`src/rtl/peer_link_rx_pkg.sv`:
```
// Shared definitions for the peer-board link receiver.
//   filt_state_e      : per-word filter FSM state
//   POWER_W           : width of the peer power bus
//   STABLE_CYCLES_DEF : default number of identical samples before a commit
package peer_link_rx_pkg;

    typedef enum logic {
        StStable = 1'b0,  // synced value equals committed value
        StSettle = 1'b1   // synced value differs; counting a candidate
    } filt_state_e;

    localparam int unsigned POWER_W           = 5;
    localparam int unsigned STABLE_CYCLES_DEF = 1024;

endpackage

```
`src/rtl/link_word_filter.sv`:
```
// Synchronizer plus persistence filter for one word of the peer link.
// A new value is committed only after STABLE_CYCLES consecutive identical
// synchronized samples; shorter excursions are discarded.
// Ports:
//   clk, rst_n : clock, asynchronous active-low reset
//   raw        : asynchronous input word
//   value      : committed word
//   commit     : one-cycle pulse in the cycle value changes
//   glitch     : combinational pulse when a settle ends without a commit
module link_word_filter
    import peer_link_rx_pkg::*;
#(
    parameter int unsigned WIDTH         = 1,
    parameter int unsigned SYNC_STAGES   = 2,
    parameter int unsigned STABLE_CYCLES = STABLE_CYCLES_DEF
) (
    input  logic             clk,
    input  logic             rst_n,
    input  logic [WIDTH-1:0] raw,
    output logic [WIDTH-1:0] value,
    output logic             commit,
    output logic             glitch
);

    localparam int unsigned      CNT_W   = $clog2(STABLE_CYCLES + 1);
    localparam logic [CNT_W-1:0] CNT_MAX = CNT_W'(STABLE_CYCLES);

    // sync_q[0] is the first stage; the last stage feeds the filter.
    logic [SYNC_STAGES-1:0][WIDTH-1:0] sync_q;
    logic [WIDTH-1:0]                  synced;

    filt_state_e      state_q, state_d;
    logic [WIDTH-1:0] cand_q, cand_d;
    logic [WIDTH-1:0] value_q, value_d;
    logic [CNT_W-1:0] cnt_q, cnt_d;
    logic             commit_q, commit_d;

    assign synced = sync_q[SYNC_STAGES-1];

    always_ff @(posedge clk or negedge rst_n) begin
        if (!rst_n) begin
            sync_q   <= '0;
            state_q  <= StStable;
            cand_q   <= '0;
            value_q  <= '0;
            cnt_q    <= '0;
            commit_q <= 1'b0;
        end else begin
            sync_q   <= {sync_q[SYNC_STAGES-2:0], raw};
            state_q  <= state_d;
            cand_q   <= cand_d;
            value_q  <= value_d;
            cnt_q    <= cnt_d;
            commit_q <= commit_d;
        end
    end

    always_comb begin
        state_d  = state_q;
        cand_d   = cand_q;
        value_d  = value_q;
        cnt_d    = cnt_q;
        commit_d = 1'b0;
        glitch   = 1'b0;

        unique case (state_q)
            StStable: begin
                if (synced != value_q) begin
                    cand_d  = synced;
                    cnt_d   = CNT_W'(1);
                    state_d = StSettle;
                end
            end
            StSettle: begin
                if (synced == value_q) begin
                    cnt_d   = '0;
                    state_d = StStable;
                    glitch  = 1'b1;
                end else if (synced != cand_q) begin
                    cand_d = synced;
                    cnt_d  = CNT_W'(1);
                end else begin
                    cnt_d = (cnt_q == CNT_MAX) ? cnt_q : cnt_q + CNT_W'(1);
                end
            end
            default: state_d = StStable;
        endcase

        // Commit on the edge where the count reaches its target, so the total
        // latency is the synchronizer depth plus STABLE_CYCLES.
        if (state_d == StSettle && cnt_d == CNT_MAX) begin
            value_d  = cand_d;
            commit_d = 1'b1;
            cnt_d    = '0;
            state_d  = StStable;
        end
    end

    assign value  = value_q;
    assign commit = commit_q;

endmodule

```
`src/rtl/peer_link_rx.sv`:
```
// Receiver for the asynchronous peer-board status lines. Each word (power bus,
// two ready lines, throw line) is synchronized and persistence-filtered
// independently by a link_word_filter.
// Optional feature: define PEER_LINK_GLITCH_CNT_EN to add glitch_cnt, a
// saturating count of filter settles that ended without a commit.
// Ports:
//   clk60MHz, rst_n                  : clock, asynchronous active-low reset
//   in_player1_ready/in_player2_ready: raw ready lines
//   in_power[4:0], in_throw_flag     : raw power bus and throw level
//   player1_ready, player2_ready     : committed ready levels
//   power, power_valid               : committed power word, change pulse
//   throw_flag, throw_rise/fall      : committed throw level and edge pulses
//   glitch_cnt[7:0]                  : only with PEER_LINK_GLITCH_CNT_EN
module peer_link_rx
    import peer_link_rx_pkg::*;
#(
    parameter int unsigned SYNC_STAGES   = 2,
    parameter int unsigned STABLE_CYCLES = STABLE_CYCLES_DEF
) (
    input  logic               clk60MHz,
    input  logic               rst_n,
    input  logic               in_player1_ready,
    input  logic               in_player2_ready,
    input  logic [POWER_W-1:0] in_power,
    input  logic               in_throw_flag,
    output logic               player1_ready,
    output logic               player2_ready,
    output logic [POWER_W-1:0] power,
    output logic               power_valid,
    output logic               throw_flag,
    output logic               throw_rise,
    output logic               throw_fall
`ifdef PEER_LINK_GLITCH_CNT_EN
    ,
    output logic [7:0]         glitch_cnt
`endif
);

    // Index: 0 power, 1 player1, 2 player2, 3 throw.
    logic [3:0] commit_w;
    logic [3:0] glitch_w;

    link_word_filter #(
        .WIDTH        (POWER_W),
        .SYNC_STAGES  (SYNC_STAGES),
        .STABLE_CYCLES(STABLE_CYCLES)
    ) u_power (
        .clk   (clk60MHz),
        .rst_n (rst_n),
        .raw   (in_power),
        .value (power),
        .commit(commit_w[0]),
        .glitch(glitch_w[0])
    );

    link_word_filter #(
        .WIDTH        (1),
        .SYNC_STAGES  (SYNC_STAGES),
        .STABLE_CYCLES(STABLE_CYCLES)
    ) u_player1 (
        .clk   (clk60MHz),
        .rst_n (rst_n),
        .raw   (in_player1_ready),
        .value (player1_ready),
        .commit(commit_w[1]),
        .glitch(glitch_w[1])
    );

    link_word_filter #(
        .WIDTH        (1),
        .SYNC_STAGES  (SYNC_STAGES),
        .STABLE_CYCLES(STABLE_CYCLES)
    ) u_player2 (
        .clk   (clk60MHz),
        .rst_n (rst_n),
        .raw   (in_player2_ready),
        .value (player2_ready),
        .commit(commit_w[2]),
        .glitch(glitch_w[2])
    );

    link_word_filter #(
        .WIDTH        (1),
        .SYNC_STAGES  (SYNC_STAGES),
        .STABLE_CYCLES(STABLE_CYCLES)
    ) u_throw (
        .clk   (clk60MHz),
        .rst_n (rst_n),
        .raw   (in_throw_flag),
        .value (throw_flag),
        .commit(commit_w[3]),
        .glitch(glitch_w[3])
    );

    // A commit always changes the value, so the new level gives the edge direction.
    assign power_valid = commit_w[0];
    assign throw_rise  = commit_w[3] & throw_flag;
    assign throw_fall  = commit_w[3] & ~throw_flag;

    // Ready lines expose levels only.
    logic unused_ready_commit;
    assign unused_ready_commit = commit_w[1] ^ commit_w[2];

`ifdef PEER_LINK_GLITCH_CNT_EN
    logic [7:0] glitch_cnt_q, glitch_cnt_d;
    logic [8:0] glitch_sum;

    always_comb begin
        glitch_sum = {1'b0, glitch_cnt_q} + 9'(glitch_w[0]) + 9'(glitch_w[1])
                   + 9'(glitch_w[2]) + 9'(glitch_w[3]);
        glitch_cnt_d = (glitch_sum > 9'd255) ? 8'hFF : glitch_sum[7:0];
    end

    always_ff @(posedge clk60MHz or negedge rst_n) begin
        if (!rst_n) begin
            glitch_cnt_q <= '0;
        end else begin
            glitch_cnt_q <= glitch_cnt_d;
        end
    end

    assign glitch_cnt = glitch_cnt_q;
`else
    logic unused_glitch;
    assign unused_glitch = ^glitch_w;
`endif

endmodule

```
`config.mk`:
```
export PLATFORM = asap7
export DESIGN_NAME = peer_link_rx
export DESIGN_NICKNAME = d
export VERILOG_FILES = /design/src/rtl/peer_link_rx_pkg.sv /design/src/rtl/link_word_filter.sv /design/src/rtl/peer_link_rx.sv
export SDC_FILE = /design/constraint.sdc
export NUM_CORES = 1
export LEC_CHECK = 0
export BUFFER_PORTS_ARGS = -buffer_cell BUFx2_ASAP7_75t_R
export CORE_MARGIN = 1
export CORE_UTILIZATION = 56
export CORNER = TC
export CTS_CLUSTER_DIAMETER = 10
export CTS_CLUSTER_SIZE = 28
export DETAILED_ROUTE_END_ITERATION = 8
export PLACE_DENSITY = 0.78
export SYNTH_ARGS = -nofsm -noshare
export SYNTH_HDL_FRONTEND = slang
export SYNTH_SLANG_ARGS = --single-unit
```
`constraint.sdc`:
```
# times in ps, capacitances in fF
create_clock -name clk60MHz -period 350 [get_ports clk60MHz]
set_clock_uncertainty 20 [all_clocks]
set_input_delay 87.5 -clock clk60MHz [delete_from_list [all_inputs] [get_ports clk60MHz]]
set_output_delay 87.5 -clock clk60MHz [all_outputs]
set_load 5 [all_outputs]
```
==> flow_metrics.py, run 1 <==
metrics = {
    "logic_synthesis": {
        "yosys_warnings": 1,
        "synth.distinct_cells": 34,
        "postSynthAreaPerCell_um2": 0.150,
        "ys_async_sr_fraction": 1.00,
        "synth_cells": 438,
        "syn_area_um2": 65.7,
        "synthFlopType": "DFFASRHQNx1",
        "ys_ff_latch": 82,
        "ys_seq_area_frac": 0.473,
    },
    "timing": {
        "worst_pin_slew_ps": 96.5,
        "fin_crit_ps": 382,
        "fin_crit_sh": 1.09,
        "grt_setup_unrepaired": "yes",
        "fin_ws_ps": -31.9,
        "final.setup.tns_ps": -233,
        "max_freq_ghz": 2.62,
        "finalSetupViolCount": 8,
        "finalHoldViolCount": 0,
        "slew_viol_final": 0,
        "max-slew-margin-rel": 0.698,
    },
    "clocking": {
        "tritoncts": "built",
        "cts_made_buffers": 9,
        "htree_levels": 3,
        "cts_num_sinks": 82,
        "cts-root-buf": "BUFx4",
        "clk_latency_ps": 65,
        "clock_path_buffers": 2,
        "clkSlewWorstSetupHoldPaths_ps": 27,
    },
    "power_and_ir_drop": {
        "total_power_uw": 533,
        "irDropWorstVdd_mv": 3.55,
        "power_density_nw_per_um2": 6570,
        "power_leakage_nw": 65.3,
    },
    "die": {
        "fp.dieW_um": 12.8,
        "dieHeight_um": 12.8,
        "die_area_um2": 165,
        "fp.coreArea_um2": 114,
        "initial_utilization": 0.578,
        "ios": 21,
        "floorplan.rows": 39,
    },
    "finish": {
        "layout-drive-gt1-share": 0.367,
        "syn2layout_area_growth_pct": 23.5,
        "diodes": 0,
        "stdcell_count": 699,
        "fillers": 558,
        "final_nets": 627,
    },
    "drt": {
        "ant_nets": 0,
        "wirelength_mm": 1.22,
        "drt_iter0_drc": 92,
        "vias_per_cell": 6.89,
        "firstDrtPassIters": 5,
        "vias": 4817,
        "drcViolationCount": 0,
        "avgRoutedWirePerCell_um": 1.75,
    },
    "worst_setup_path": {
        "cp_top_family": "simple AND/OR/NAND/NOR gates",
        "cp_slowest_cell": "DFFASRHQNx1",
        "r2r_cells": 9,
        "startpoint_type": "register",
        "crit_fanout": 6,
        "path_cells": "XNOR2x2, AND5x2, BUFx3, NAND2x1, OA211x2, AND4x2, BUFx6f, AO31x2, OA21x2",
        "cp-end-kind": "register",
        "cp.required_ps": 378,
        "max_stage_delay_ps": 74,
        "path_class": "reg2reg",
        "worstReg2RegEnd": "u_power.value[0]",
        "crit_arrival_ps": 410,
        "r2r_slack_ps": -32,
        "cp_num_cells": 9,
        "rr_startpoint": "u_power.synced[4]",
        "cp_num_buf_inv": 2,
    },
    "run": {
        "drv_cap": 0,
    },
    "grt": {
        "grt_pass1_wl_mm": 1.98,
        "grt.overflow.total": 0,
        "grt_pass1_vias": 4354,
        "grtUsageTotal": 0.0910,
        "grt_max_degree": 42,
    },
    "placed_design": {
        "dp_hpwl_um": 881,
        "port_buffers": 20,
        "gp_congestion": 0.541,
        "dp.cells": 672,
    },
    "status": {
        "status": "finished with violations",
        "violations": "negative setup slack",
    },
    "min_path": {
        "hold_path.class": "in2async",
    },
}
flip-flops by register name (all words and copies together), names as in the netlist, 5 cells and up:
| register | flops |
|---|---|
| u_throw.cnt_q | 11 |
| u_player2.cnt_q | 11 |
| u_power.synced | 5 |
| u_power.value | 5 |
| u_power.sync_q | 5 |
| u_power.cand_q | 5 |
| u_power.cnt_q | 11 |
| u_player1.cnt_q | 11 |
logic make-up after synthesis:
kind of cell | share of synthesized area
AO/OA/AOI/OAI | 0.244
AND/OR/NAND/NOR | 0.175
flip-flops | 0.473
buffers and inverters | 0.0550
XOR/XNOR | 0.0488
adder cells (fa/ha/maj) | 0.00399
other | 0.000666
cells in the final DEF (no fill, tap or decap), drive strengths merged, types with 15 or more instances in the layout:
cell type and count:
OAI21 27, TIEHI 82, OA21 44, AND2 15, AO21 42, OR4 19
OR3 26, INV 56, DFFASRHQN 82, BUF 113
power breakdown:
part	total, mW	switching (mW)	internal [mW]
Combinational	0.143	0.0736	0.0698
Sequential	0.225	0.0126	0.213
Clock	0.164	0.100	0.0637
Total	0.533	0.187	0.346
how the worst max path moves through the flow:
stage                            from          endpoint  slack [ps]
finish              u_power.synced[4]  u_power.value[0]         -32
global route        u_power.synced[3]  u_power.value[2]         -36
CTS                 u_power.synced[0]  u_power.value[0]         -28
detailed placement  u_power.synced[0]  u_power.value[0]         -32
global placement    u_power.synced[1]  u_power.value[3]         -25
floorplan           u_power.synced[1]  u_power.value[0]         -45
cell type report:
class                      instances  area [um^2]  share of cell area
tie                               82         3.59              0.0442
clock buffer                      10         1.09              0.0135
timing repair buffer             103         8.84               0.109
sequential                        82         31.1               0.383
clock inverter                     5        0.671             0.00827
multi-input combinational        287         31.3               0.386
inverter                          52         2.29              0.0282
tap                               78         2.27              0.0280
synth_stat cells, drive strengths merged (8+ instances only):
cell | number | share of area
OA21 | 44 | 0.068
OR4 | 19 | 0.030
OR3 | 26 | 0.035
BUF | 17 | 0.020
INV | 52 | 0.035
XNOR2 | 8 | 0.020
OAI21 | 27 | 0.048
AOI21 | 12 | 0.021
OR2 | 10 | 0.013
AND2 | 15 | 0.020
NOR2 | 11 | 0.015
NAND2 | 12 | 0.016
XOR2 | 12 | 0.029
AO21 | 42 | 0.056
DFFASRHQN | 82 | 0.47
metal layers:
layer	vias up	global-route usage	routed length, um	share of wire
M3	288	0.190	652	0.53
M6	0	0	0	0
M4	32	0.0243	119	0.097
M7	-	0	0	0
M2	2684	0.211	424	0.35
M1	1813	-	-	-
M5	0	0.0206	26	0.021
what timing repair did:
item,in CTS,in global routing
hold buffers,6,2
resized for setup,2,0
endpoints found under the hold margin,6,2
pin swaps,12,8
setup endpoints to repair,8,8
setup buffers,1,2
gates cloned,1,0
stage by stage:
stage / worst slack, ps / hold slack [ps] / utilization / area [um^2]
6_report: -31.9 / 10.1 / 0.713 / 81.1
2_1_floorplan: -44.6 / 26.6 / - / 69.6
5_1_grt: -36.4 / 9.79 / 0.713 / 81.1
4_1_cts: -27.7 / 0.105 / 0.711 / 80.8
3_5_place_dp: -32.0 / 27.2 / 0.689 / 78.4
3_3_place_gp: -24.6 / 26.9 / 0.689 / 78.4
(Power assumes the default switching activity.)
==> run 2: changes to the inputs <==
--- a/config.mk
+++ b/config.mk
@@ -13,6 +13,7 @@
 export CTS_CLUSTER_SIZE = 28
 export DETAILED_ROUTE_END_ITERATION = 8
 export PLACE_DENSITY = 0.78
+export REMOVE_ABC_BUFFERS = 1
 export SYNTH_ARGS = -nofsm -noshare
 export SYNTH_HDL_FRONTEND = slang
 export SYNTH_SLANG_ARGS = --single-unit
==> flow_metrics.py, run 2 (synthesis results as in run 1) <==
metrics = {
    "grt": {
        "grt_pass1_wl_mm": 2.01,
        "grt_max_degree": 33,
        "grtUsageTotal": 0.0923,
        "grt.overflow.total": 0,
        "grt_pass1_vias": 4418,
    },
    "worst_setup_path": {
        "startpoint_type": "register",
        "crit_fanout": 8,
        "path_class": "reg2reg",
        "crit_arrival_ps": 412,
        "rr_startpoint": "u_power.synced[4]",
        "cp-end-kind": "register",
        "r2r_cells": 8,
        "cp.required_ps": 377,
        "r2r_slack_ps": -35,
        "worstReg2RegEnd": "u_power.value[1]",
    },
    "power_and_ir_drop": {
        "power_leakage_nw": 66.1,
        "irDropWorstVdd_mv": 3.18,
        "total_power_uw": 537,
        "power_density_nw_per_um2": 6610,
    },
    "timing": {
        "worst_pin_slew_ps": 121,
        "finalHoldViolCount": 0,
        "grt_setup_unrepaired": "yes",
        "final.setup.tns_ps": -251,
        "max-slew-margin-rel": 0.623,
        "fin_ws_ps": -34.9,
        "finalSetupViolCount": 8,
        "fin_crit_sh": 1.10,
        "slew_viol_final": 0,
        "max_freq_ghz": 2.60,
        "fin_crit_ps": 385,
    },
    "finish": {
        "diodes": 0,
        "layout-drive-gt1-share": 0.369,
        "final_core_utilization": 0.715,
        "syn2layout_area_growth_pct": 23.8,
        "fin_area_um2": 81.3,
        "mostFrequentLayoutCells": "DFFASRHQNx1, TIEHIx1, BUFx3",
        "final_nets": 632,
    },
    "drt": {
        "ant_nets": 0,
        "wirelength_mm": 1.19,
        "drt_iter0_drc": 74,
        "drcViolationCount": 0,
        "vias": 4731,
        "avgRoutedWirePerCell_um": 1.68,
        "firstDrtPassIters": 3,
        "vias_per_cell": 6.72,
    },
    "placed_design": {
        "gp_congestion": 0.529,
        "postPlaceCellArea_um2": 78.1,
        "dp_hpwl_um": 897,
        "port_buffers": 20,
    },
    "die": {
        "ios": 21,
        "initial_utilization": 0.578,
        "dieHeight_um": 12.8,
        "fp.dieW_um": 12.8,
        "fp.coreArea_um2": 114,
        "floorplan.rows": 39,
        "die_area_um2": 165,
    },
    "min_path": {
        "holdPathStages": 2,
        "holdPathEnd": "u_power.sync_q[4]",
        "hold_path.class": "in2reg",
        "hp-start": "in_power[4]",
    },
    "run": {
        "drv_cap": 0,
    },
    "clocking": {
        "tritoncts": "built",
        "cts_num_sinks": 82,
        "clkSlewWorstSetupHoldPaths_ps": 25,
        "clock_path_buffers": 2,
        "htree_levels": 3,
        "cts-root-buf": "BUFx4",
        "cts_made_buffers": 9,
        "clk_latency_ps": 64,
    },
    "status": {
        "status": "finished with violations",
        "violations": "negative setup slack",
    },
}
## run 2: cell types whose count changed in the layout (fill, tap and decap cells not counted), sizes merged
cell / delta
BUF: +7
CKINVDC: -1
INV: -1
## run 2: worst max-delay path by stage
stage / startpoint / to / slack (ps) / cells past startpoint
after floorplan: u_power.synced[1] / u_power.value[0] / -62 / 7
after global placement: u_power.synced[0] / u_power.value[4] / -32 / 10
after detailed placement: u_power.synced[1] / u_power.value[1] / -38 / 8
after CTS: u_power.synced[3] / u_power.value[1] / -32 / 8
after global routing: u_power.synced[4] / u_power.value[1] / -42 / 8
final: u_power.synced[4] / u_power.value[1] / -35 / 8
## run 2: layer usage
metal  up-vias  wire, um  GRT usage
M1        1826         -          -
M7           -         0          0
M6           0         0          0
M5           0        25     0.0286
M4          29       103     0.0206
M2        2624       442      0.214
M3         252       615      0.190
## run 2: final cells by class
cell class | count | area, um^2
fill | 587 | 32.4
multi-input combinational | 287 | 31.1
sequential | 82 | 31.1
timing repair buffer | 108 | 9.36
tie | 82 | 3.59
inverter | 52 | 2.29
tap | 78 | 2.27
clock buffer | 12 | 1.37
clock inverter | 3 | 0.277
## run 2: repair_timing
action	4_1_cts	5_1_grt
hold buffers	0	8
resized for setup	3	0
cloned	1	0
pin swaps	15	15
setup endpoints to repair	8	9
endpoints found under the hold margin	0	8
setup buffers	4	5
## run 2: metrics by stage
stage,instances,worst slack [ps],hold WS [ps]
floorplan,502,-61.6,26.6
global placement,671,-31.5,26.9
detailed placement,671,-37.9,27.2
CTS,691,-32.1,0.141
global route,704,-41.8,12.8
finish,704,-34.9,18.6
## run 2: where the power goes
group          switching (mW)  internal, mW
clock network          0.0938        0.0751
registers              0.0133         0.213
logic                  0.0721        0.0702
## run 2: critical path: stages, from the launching register on
cell and delay (ps):
DFFASRHQNx1 73, XOR2x2 35, OR4x1 55, BUFx3 28, OR5x1 36, OA211x2 41
AND4x2 25, NAND3x2 23, OA21x2 30
==> run 3: changes to the inputs <==
--- a/config.mk
+++ b/config.mk
@@ -7,13 +7,15 @@
 export LEC_CHECK = 0
 export BUFFER_PORTS_ARGS = -buffer_cell BUFx2_ASAP7_75t_R
 export CORE_MARGIN = 1
-export CORE_UTILIZATION = 56
+export CORE_UTILIZATION = 57
 export CORNER = TC
 export CTS_CLUSTER_DIAMETER = 10
 export CTS_CLUSTER_SIZE = 28
 export DETAILED_ROUTE_END_ITERATION = 8
-export PLACE_DENSITY = 0.78
+export PLACE_DENSITY = 0.79
 export REMOVE_ABC_BUFFERS = 1
 export SYNTH_ARGS = -nofsm -noshare
 export SYNTH_HDL_FRONTEND = slang
+export SYNTH_HIERARCHICAL = 1
+export SYNTH_MINIMUM_KEEP_SIZE = 0
 export SYNTH_SLANG_ARGS = --single-unit
==> flow_metrics.py, run 3 <==
metrics = {
    "finish": {
        "mostFrequentLayoutCells": "BUFx3, DFFASRHQNx1, TIEHIx1",
        "fillers": 673,
        "final_nets": 791,
        "layout.cells.most_common": "BUFx3",
        "diodes": 0,
        "layout-drive-gt1-share": 0.422,
        "fin_area_um2": 99.3,
        "syn2layout_area_growth_pct": 24.1,
    },
    "worst_setup_path": {
        "cp.required_ps": 391,
        "r2r_slack_ps": -37,
        "cp-end-kind": "register",
        "path_class": "reg2reg",
        "crit_arrival_ps": 428,
        "worstReg2RegEnd": "u_power/value[1]",
        "crit_fanout": 5,
        "rr_startpoint": "u_power/synced[3]",
        "r2r_cells": 8,
        "startpoint_type": "register",
    },
    "die": {
        "fp.coreArea_um2": 137,
        "die_area_um2": 192,
        "dieHeight_um": 13.8,
        "floorplan.rows": 43,
        "fp.dieW_um": 13.8,
        "ios": 21,
        "initial_utilization": 0.585,
    },
    "clocking": {
        "cts_made_buffers": 9,
        "cts-root-buf": "BUFx4",
        "clock_path_buffers": 2,
        "cts_num_sinks": 82,
        "clkSlewWorstSetupHoldPaths_ps": 25,
        "htree_levels": 3,
        "clk_latency_ps": 65,
        "tritoncts": "built",
    },
    "logic_synthesis": {
        "syn_area_um2": 80.0,
        "yosys_warnings": 36,
        "postSynthAreaPerCell_um2": 0.141,
        "synth_cells": 566,
    },
    "timing": {
        "grt_setup_unrepaired": "yes",
        "finalHoldViolCount": 0,
        "worst_pin_slew_ps": 161,
        "slew_viol_final": 0,
        "max_freq_ghz": 2.58,
        "fin_crit_ps": 387,
        "max-slew-margin-rel": 0.498,
        "final.setup.tns_ps": -249,
        "fin_ws_ps": -37.1,
        "fin_crit_sh": 1.11,
        "finalSetupViolCount": 8,
        "holdWs_ps": 17.6,
    },
    "grt": {
        "grt_max_degree": 83,
        "busiest_layer": "M2",
        "use_m4": 0.0165,
        "m3_usage": 0.224,
        "grt_pass1_wl_mm": 2.64,
        "grt.overflow.total": 0,
        "grt_pass1_vias": 5802,
        "m2_usage": 0.235,
        "grtUsageTotal": 0.104,
    },
    "drt": {
        "drcViolationCount": 0,
        "avgRoutedWirePerCell_um": 1.84,
        "vias_per_cell": 7.08,
        "wirelength_mm": 1.60,
        "ant_nets": 0,
        "drt_iter0_drc": 227,
        "firstDrtPassIters": 4,
        "vias": 6171,
    },
    "min_path": {
        "hold_path.class": "in2reg",
        "holdPathStages": 2,
        "holdPathEnd": "u_player1/sync_q[0]",
        "hp-start": "in_player1_ready",
    },
    "placed_design": {
        "gp_congestion": 0.563,
        "port_buffers": 20,
        "dp_hpwl_mm": 1.21,
        "place_ws_ps": -39.3,
        "postPlaceCellArea_um2": 95.1,
    },
    "power_and_ir_drop": {
        "power_leakage_nw": 85.8,
        "irDropWorstVdd_mv": 2.25,
        "total_power_uw": 509,
        "power_density_nw_per_um2": 5130,
    },
    "status": {
        "status": "finished with violations",
        "violations": "negative setup slack",
    },
    "run": {
        "drv_cap": 0,
    },
}
==> run 3: repair_timing <==
action	4_1_cts	5_1_grt
setup buffers	8	3
hold buffers	6	2
resized for setup	6	13
endpoints found under the hold margin	6	2
pin swaps	13	20
endpoints found under the setup margin	14	18
==> run 3: layout make-up <==
class | instances | area, um^2 | share of cell area
Clock buffer | 12 | 1.40 | 0.0141
Tie cell | 82 | 3.59 | 0.0361
Tap cell | 86 | 2.51 | 0.0253
Clock inverter | 3 | 0.262 | 0.00264
Multi-Input combinational cell | 378 | 43.8 | 0.441
Inverter | 77 | 3.48 | 0.0351
Sequential cell | 82 | 31.1 | 0.313
Timing Repair Buffer | 151 | 13.2 | 0.132
==> run 3: worst max-delay path by stage <==
stage                            startpoint          endpoint  cells past startpoint
after floorplan            u_power/cnt_q[0]  u_power/value[3]                      7
after global placement     u_power/cnt_q[0]  u_power/value[0]                      7
after detailed placement   u_power/cnt_q[0]  u_power/value[3]                      7
after CTS                 u_power/synced[3]  u_power/value[3]                      8
after global routing       u_power/cnt_q[3]  u_power/value[3]                      8
final                     u_power/synced[3]  u_power/value[1]                      8
==> run 3: critical path, cell delays in order, from the launching register on <==
cell	delay, ps
DFFASRHQNx1	79
BUFx6f	29
XNOR2x2	29
AND4x2	38
NAND2x2	14
OR5x1	50
OR5x1	54
OR5x1	51
OA21x2	20
==> run 3: routing by layer <==
metal  wire length, um  up-vias
M1                   -     2329
M2                 565     3413
M3                 854      387
M4                 146       42
M5                  33        0
M6                   0        0
M7                   0        -
==> run 3: metrics by stage <==
stage	utilization	std cells
floorplan	-	619
global placement	0.696	837
detailed placement	0.696	837
CTS	0.717	866
global route	0.726	871
finish	0.726	871
==> run 3: power by group <==
| group | internal (mW) | switching, mW |
|---|---|---|
| registers | 0.196 | 0.00835 |
| clock network | 0.0773 | 0.0986 |
| logic | 0.0633 | 0.0657 |
| total | 0.336 | 0.173 |
